<file path="src/rtl/altair_mtimer_if.sv">
// altair_mtimer_if -- Wishbone classic bus bundle for the Altair IO port.
//
// Signals (the core names these io__<signal>):
//   adr    6  byte address; only [4:2] are decoded by the timer
//   dat_w  32 write data
//   sel    4  byte lane enables for writes
//   we     1  write enable
//   cyc    1  bus cycle valid
//   stb    1  strobe
//   dat_r  32 read data, valid only while ack is high
//   ack    1  single-cycle acknowledge
//   err    1  single-cycle error (unmapped address)
//
// Modports: master (the core / testbench), slave (the timer).
interface altair_mtimer_if;
  logic [5:0]  adr;
  logic [31:0] dat_w;
  logic [3:0]  sel;
  logic        we;
  logic        cyc;
  logic        stb;
  logic [31:0] dat_r;
  logic        ack;
  logic        err;

  modport master (
    output adr, dat_w, sel, we, cyc, stb,
    input  dat_r, ack, err
  );

  modport slave (
    input  adr, dat_w, sel, we, cyc, stb,
    output dat_r, ack, err
  );
endinterface

</file>
<file path="src/rtl/altair_mtimer.sv">
// altair_mtimer -- machine-mode timer and software-interrupt controller.
//
// A Wishbone classic slave holding a 64-bit free-running mtime counter,
// a 64-bit mtimecmp compare register and the msip bit. It drives the core's
// timer_interrupt (registered mtime >= mtimecmp) and software_interrupt (msip).
//
// Ports:
//   clk                 sole clock
//   rst                 asynchronous active-low reset
//   io                  altair_mtimer_if.slave bus (adr/dat_w/sel/we/cyc/stb in,
//                       dat_r/ack/err out)
//   timer_interrupt     registered unsigned compare mtime >= mtimecmp
//   software_interrupt  the msip register
//
// Register map (byte offsets, adr[4:2] decoded):
//   0x00 MTIME_LO  0x04 MTIME_HI  0x08 MTIMECMP_LO  0x0C MTIMECMP_HI
//   0x10 MSIP (bit 0)  0x14 PRESCALE (only with the macro)  others: err
//
// Configuration macro: ALTAIR_MTIMER_PRESCALE_EN
//   defined   -> PRESCALE register + counter, 0x14 mapped read/write
//   undefined -> mtime ticks every clock, 0x14 responds with err
module altair_mtimer #(
  parameter int PRESCALE_W = 16
) (
  input  logic           clk,
  input  logic           rst,
  altair_mtimer_if.slave io,
  output logic           timer_interrupt,
  output logic           software_interrupt
);

  typedef enum logic {S_IDLE, S_RESP} state_t;

  localparam logic [2:0] A_MTIME_LO    = 3'd0;
  localparam logic [2:0] A_MTIME_HI    = 3'd1;
  localparam logic [2:0] A_MTIMECMP_LO = 3'd2;
  localparam logic [2:0] A_MTIMECMP_HI = 3'd3;
  localparam logic [2:0] A_MSIP        = 3'd4;
  localparam logic [2:0] A_PRESCALE    = 3'd5;

  state_t      r_state, w_state_nx;
  logic [63:0] r_mtime, r_mtimecmp;
  logic [63:0] w_mtime_inc, w_mtime_nx, w_mtimecmp_nx;
  logic        r_msip, r_tint, r_ack, r_err;
  logic [31:0] r_dat_r, w_rdata;
  logic [2:0]  w_idx;
  logic        w_acc, w_mapped, w_wr, w_tick;
  logic        w_pre_map;
  logic [31:0] w_pre_rd;
  logic        w_unused;

  // Byte-lane merge: lanes with be set take wd, the rest keep old.
  function automatic logic [31:0] f_merge(input logic [31:0] old,
                                          input logic [31:0] wd,
                                          input logic [3:0]  be);
    logic [31:0] res;
    res = old;
    for (int b = 0; b < 4; b++)
      if (be[b]) res[8*b +: 8] = wd[8*b +: 8];
    return res;
  endfunction

  // adr[5] is not decoded, so the upper 32 bytes alias the lower 32;
  // adr[1:0] select nothing since all registers are whole words.
  assign w_unused = ^{io.adr[5], io.adr[1:0]};
  assign w_idx    = io.adr[4:2];

  // An access is captured only in IDLE; a strobe seen in RESP is dropped,
  // which limits throughput to one access every two cycles.
  assign w_acc    = (r_state == S_IDLE) && io.cyc && io.stb;
  assign w_mapped = (w_idx <= A_MSIP) || (w_pre_map && (w_idx == A_PRESCALE));
  assign w_wr     = w_acc && io.we && w_mapped;

`ifdef ALTAIR_MTIMER_PRESCALE_EN
  logic [PRESCALE_W-1:0] r_pre, r_pcnt;
  logic [31:0]           w_pre32, w_pre_wr;
  logic                  w_pre_wr_en;

  assign w_pre32     = 32'(r_pre);
  assign w_pre_wr    = f_merge(w_pre32, io.dat_w, io.sel);
  // A sel==0 write is a no-op, so it must not restart the counter either.
  assign w_pre_wr_en = w_wr && (w_idx == A_PRESCALE) && (io.sel != 4'd0);
  // Counter runs 0..prescale; prescale=0 means a tick every cycle.
  assign w_tick      = (r_pcnt == r_pre);
  assign w_pre_map   = 1'b1;
  assign w_pre_rd    = w_pre32;

  always_ff @(posedge clk or negedge rst) begin
    if (!rst) begin
      r_pre  <= '0;
      r_pcnt <= '0;
    end else begin
      if (w_pre_wr_en) begin
        r_pre  <= PRESCALE_W'(w_pre_wr);
        r_pcnt <= '0;
      end else if (w_tick) begin
        r_pcnt <= '0;
      end else begin
        r_pcnt <= r_pcnt + PRESCALE_W'(1);
      end
    end
  end
`else
  localparam int unused_prescale_w = PRESCALE_W;
  assign w_tick    = 1'b1;
  assign w_pre_map = 1'b0;
  assign w_pre_rd  = '0;
`endif

  // Bus FSM: IDLE -> RESP on a strobe, RESP -> IDLE always.
  always_ff @(posedge clk or negedge rst) begin
    if (!rst) r_state <= S_IDLE;
    else      r_state <= w_state_nx;
  end

  always_comb begin
    w_state_nx = r_state;
    case (r_state)
      S_IDLE:  if (io.cyc && io.stb) w_state_nx = S_RESP;
      S_RESP:  w_state_nx = S_IDLE;
      default: w_state_nx = S_IDLE;
    endcase
  end

  // Read mux works on pre-edge register values (no hi/lo snapshot).
  always_comb begin
    w_rdata = '0;
    case (w_idx)
      A_MTIME_LO:    w_rdata = r_mtime[31:0];
      A_MTIME_HI:    w_rdata = r_mtime[63:32];
      A_MTIMECMP_LO: w_rdata = r_mtimecmp[31:0];
      A_MTIMECMP_HI: w_rdata = r_mtimecmp[63:32];
      A_MSIP:        w_rdata = {31'd0, r_msip};
      A_PRESCALE:    w_rdata = w_pre_rd;
      default:       w_rdata = '0;
    endcase
  end

  // mtime write merges onto the already-incremented value: written bytes
  // win, untouched bytes and the other half keep the tick (with carry).
  always_comb begin
    w_mtime_inc   = r_mtime + 64'(w_tick);
    w_mtime_nx    = w_mtime_inc;
    w_mtimecmp_nx = r_mtimecmp;
    if (w_wr) begin
      case (w_idx)
        A_MTIME_LO:    w_mtime_nx[31:0]     = f_merge(w_mtime_inc[31:0], io.dat_w, io.sel);
        A_MTIME_HI:    w_mtime_nx[63:32]    = f_merge(w_mtime_inc[63:32], io.dat_w, io.sel);
        A_MTIMECMP_LO: w_mtimecmp_nx[31:0]  = f_merge(r_mtimecmp[31:0], io.dat_w, io.sel);
        A_MTIMECMP_HI: w_mtimecmp_nx[63:32] = f_merge(r_mtimecmp[63:32], io.dat_w, io.sel);
        default: ;
      endcase
    end
  end

  always_ff @(posedge clk or negedge rst) begin
    if (!rst) begin
      r_mtime    <= '0;
      r_mtimecmp <= '1;
      r_msip     <= 1'b0;
      r_tint     <= 1'b0;
      r_ack      <= 1'b0;
      r_err      <= 1'b0;
      r_dat_r    <= '0;
    end else begin
      r_mtime    <= w_mtime_nx;
      r_mtimecmp <= w_mtimecmp_nx;
      if (w_wr && (w_idx == A_MSIP) && io.sel[0]) r_msip <= io.dat_w[0];
      // Compare of current register values, visible one cycle later.
      r_tint     <= (r_mtime >= r_mtimecmp);
      r_ack      <= w_acc && w_mapped;
      r_err      <= w_acc && !w_mapped;
      // dat_r is zero outside a read response.
      r_dat_r    <= (w_acc && w_mapped && !io.we) ? w_rdata : '0;
    end
  end

  assign io.dat_r           = r_dat_r;
  assign io.ack             = r_ack;
  assign io.err             = r_err;
  assign timer_interrupt    = r_tint;
  assign software_interrupt = r_msip;

endmodule
</file>
<file path="src/flat_wrapper.sv">
// flat-port wrapper written by rule: the top's interface ports become plain ports
module altair_mtimer_flat 
#(
  parameter int PRESCALE_W = 16
)
  (clk, rst, timer_interrupt, software_interrupt, io_adr, io_dat_w, io_sel, io_we, io_cyc, io_stb, io_dat_r, io_ack, io_err);
  altair_mtimer_if io_i ();
  input  logic clk;
  input  logic rst;
  output logic timer_interrupt;
  output logic software_interrupt;
  input wire logic [$bits(io_i.adr)-1:0] io_adr;
  input wire logic [$bits(io_i.dat_w)-1:0] io_dat_w;
  input wire logic [$bits(io_i.sel)-1:0] io_sel;
  input wire logic [$bits(io_i.we)-1:0] io_we;
  input wire logic [$bits(io_i.cyc)-1:0] io_cyc;
  input wire logic [$bits(io_i.stb)-1:0] io_stb;
  output wire logic [$bits(io_i.dat_r)-1:0] io_dat_r;
  output wire logic [$bits(io_i.ack)-1:0] io_ack;
  output wire logic [$bits(io_i.err)-1:0] io_err;
  assign io_i.adr = io_adr;
  assign io_i.dat_w = io_dat_w;
  assign io_i.sel = io_sel;
  assign io_i.we = io_we;
  assign io_i.cyc = io_cyc;
  assign io_i.stb = io_stb;
  assign io_dat_r = io_i.dat_r;
  assign io_ack = io_i.ack;
  assign io_err = io_i.err;
  altair_mtimer #(.PRESCALE_W(PRESCALE_W)) u_core (.clk(clk), .rst(rst), .io(io_i), .timer_interrupt(timer_interrupt), .software_interrupt(software_interrupt));
endmodule
</file>
<file path="config.mk">
export PLATFORM = asap7
export DESIGN_NAME = altair_mtimer_flat
export DESIGN_NICKNAME = d
export VERILOG_FILES = /design/src/rtl/altair_mtimer_if.sv /design/src/rtl/altair_mtimer.sv /design/src/flat_wrapper.sv
export SDC_FILE = /design/constraint.sdc
export NUM_CORES = 1
export LEC_CHECK = 0
export ABC_AREA = 1
export BUFFER_PORTS_ARGS = -buffer_cell BUFx2_ASAP7_75t_R
export CAP_MARGIN = 20
export CORE_MARGIN = 1
export CORE_UTILIZATION = 55
export CORNER = TC
export DETAILED_ROUTE_END_ITERATION = 8
export GPL_TIMING_DRIVEN = 0
export HOLD_SLACK_MARGIN = 15.0
export PLACE_DENSITY_LB_ADDON = 0.15
export SKIP_CTS_REPAIR_TIMING = 1
export SYNTH_ARGS = -nofsm -noshare
export SYNTH_HDL_FRONTEND = slang
export SYNTH_SLANG_ARGS = --single-unit
</file>
<file path="constraint.sdc">
# times in ps, capacitances in fF
create_clock -name clk -period 390 [get_ports clk]
set_input_delay 78 -clock clk [delete_from_list [all_inputs] [get_ports clk]]
set_output_delay 78 -clock clk [all_outputs]
set_load 2 [all_outputs]
</file>
==> summary.txt <==
Logic synthesis
  • Mapped Area: 167 um^2
  • Top FF cell, synth: DFFASRHQNx1
  • Post-synth cell types: 42
  • Cells after Synth: 1,255
  • Sequential cell area fraction in the yosys report: 37.4%
  • Post-synth ARST share: 100%
  • Number of synthesized register bits: 165
  • Synth warn: 1
  • Syn avg cell area: 0.133 um^2

Floorplan
  • Die width: 19.4 um
  • Starting Density: 55.6%
  • FP Rows: 64
  • Io pins: 83
  • Core area: 300 um^2
  • Die H: 19.4 um
  • Die area: 378 um^2

Worst setup path
  • CP Launch Type: flip-flop
  • CP required: 458 ps
  • Crit Path Max Fanout: 5
  • Crit-path cells: NOR2x2 > NAND3x2 > NOR2x2 > NAND3x2 > NOR2x2 > NAND2x2 > INVx3 > NAND2x1 > NAND2x1 > AOI21x1
  • Worst stage delay on the critical path: 86 ps
  • Crit. End Element: flip-flop
  • Slowest cell on the critical path: DFFASRHQNx1
  • Arr. time, crit path: 423 ps
  • Setup CP Type: flip-flop to flip-flop
  • Most used cell, CP: NOR2x2

STA
  • Setup TNS: 0 ps
  • Min Tclk post-route: 355 ps
  • Max-Slew Margin vs Limit: 63.7%
  • RSZ-0062 raised after global routing: no
  • Final hold vios: 0
  • Worst slew pin tran: 116 ps
  • Fmax achieved: 2820 MHz
  • Worst setup margin: 35.0 ps
  • Final setup vio count: 0
  • Worst clock skew: 8.45 ps
  • Tcrit/Tclk final: 91.0%
  • Fin. max-slew vios: 0

Clock tree
  • Num Clock Sinks: 165
  • CTS root buffer: BUFx4
  • Worst-Skew Late Latency: 92 ps
  • Worst-path clk slew: 19 ps
  • Total CTS buffers: 17
  • H-tree levels: 4
  • CTS tree: done
  • Clock Path Buffers: 2

Cells and area
  • Post-layout nets: 1,594
  • Register area: 62.5 um^2
  • Filler Cell Count: 1,635
  • Area of the multi-input gates: 90.6 um^2
  • Commonest non-fill, non-tap cell in the layout: INVx1
  • Commonest cells after routing, fill and taps aside: 188 x INVx1, 165 x DFFASRHQNx1, 165 x TIEHIx1
  • Util after Layout: 64.3%
  • Diodes inserted: 0
  • Area grow syn2layout: 15.5%
  • Proportion of layout cells with a drive suffix above 1: 26.5%

Drt
  • Via Count: 12,300
  • Post-route ant nets: 0
  • 1st-iter DRT viols: 293
  • Post-route DRC: 0
  • Total Wirelength: 3970 um
  • Router iterations before antenna repair: 4
  • Drt wl/cell: 2.35 um
  • Vias/cell: 7.28

Global route
  • Total global routing overflow: 0
  • First-pass GRT wire length: 6030 um
  • Gr usage total: 12.8%
  • Largest net degree at the start of global routing: 45
  • Vias in the first global route: 11,100

Pwr
  • LEAKAGE: 148 nW
  • Peak VDD IR: 0.00410 V
  • Power density cells: 7670 mW/mm^2
  • Tot Pwr: 1.48 mW

Placed design
  • Placement Setup Slack: 27.9 ps
  • DP Wirelength: 3100 um
  • Input/output buffers: 79
  • GP Congestion: 0.597

Outcome
  • Status: complete, no violations

Worst hold path
  • Hold Crit Class: input port to flip-flop

Flow run
  • Max-Cap Viols: 0
## sequential cells by signal, summed over array words and instances, names as in the netlist
name,cells
u_core.io.dat_r,32
u_core.r_mtimecmp,64
u_core.io.err,1
u_core.timer_interrupt,1
u_core.r_state,1
u_core.r_mtime,64
u_core.software_interrupt,1
u_core.io.ack,1
## cells in the mapped netlist (31+ instances only)
cell type	number	area (um^2)
NAND2x1	104	9.10
AND2x2	47	4.11
AND3x1	37	3.24
OA211x2	31	3.62
DFFASRHQNx1	165	62.5
NOR2x1	162	14.2
AO22x1	53	6.95
AO21x1	112	9.80
INVx1	188	8.22
AOI21x1	32	3.73
OAI21x1	43	5.02
## worst paths after layout
kind	start	to	slack [ps]	cells after the start
worst min register to register	u_core.r_mtimecmp[34]	u_core.r_mtimecmp[34]	76	2
worst max-delay path	u_core.r_mtime[1]	u_core.r_mtime[51]	35	10
worst min-delay path	io_dat_w[12]	u_core.r_mtime[12]	19	3
max in group asynchronous	rst	u_core.r_mtimecmp[1]	180	5
worst max register to register	u_core.r_mtime[1]	u_core.r_mtime[51]	35	10
min in group asynchronous	rst	u_core.io.dat_r[14]	31	3
## layout make-up
cell class	instances	area share (%)
plain buffers	51	2.51
clock buffers	20	2.06
clock inverters	12	1.01
inverters	201	4.72
multi-input cells	837	46.9
flip-flops and latches	165	32.4
well taps	128	1.93
tie cells	165	3.74
repair buffers	109	4.70
## stage by stage
| stage | hold slack (ps) | area (um^2) | cells |
|---|---|---|---|
| 3_3_place_gp | 75.6 | 184 | 1626 |
| 6_report | 19.2 | 193 | 1688 |
| 2_1_floorplan | 51.3 | 174 | 1419 |
| 3_5_place_dp | 76.0 | 185 | 1629 |
| 5_1_grt | 16.2 | 193 | 1688 |
| 4_1_cts | -3.79 | 191 | 1661 |
## metal layers
metal / global-route usage, % / routed length, um / up-vias
M7: 0.148 / 5 / -
M6: 0.0166 / 2 / 2
M5: 2.70 / 89 / 6
M4: 3.49 / 444 / 102
M3: 26.4 / 2000 / 827
M2: 29.9 / 1430 / 6851
M1: - / - / 4506
## power by group
| part | leakage [nW] | switching, mW | internal [mW] | total [mW] |
|---|---|---|---|---|
| registers | 27.4 | 0.0841 | 0.452 | 0.536 |
| logic | 113 | 0.267 | 0.220 | 0.487 |
| clock network | 7.64 | 0.225 | 0.232 | 0.458 |
| total | 148 | 0.577 | 0.905 | 1.48 |
## logic make-up (layout without fill, tap and decap cells)
group	Yosys count	after routing	synth area share [%]
xor+xnor	53	53	5.14
other cells	1	165	0.0262
buf+inv	252	393	8.35
compound gates	316	316	21.1
simple gates	446	446	26.3
fa+ha+maj	22	22	1.73
flops	165	165	37.4
## worst max-delay path, delay by kind of cell (launching register included)
family	cells	cell delay (ps)
buffers and inverters	1	17
AOI/OAI and AO/OA	1	12
and+or+nand+nor	8	210
DFF	1	86
No activity file was read; power rests on OpenSTA's default activity.
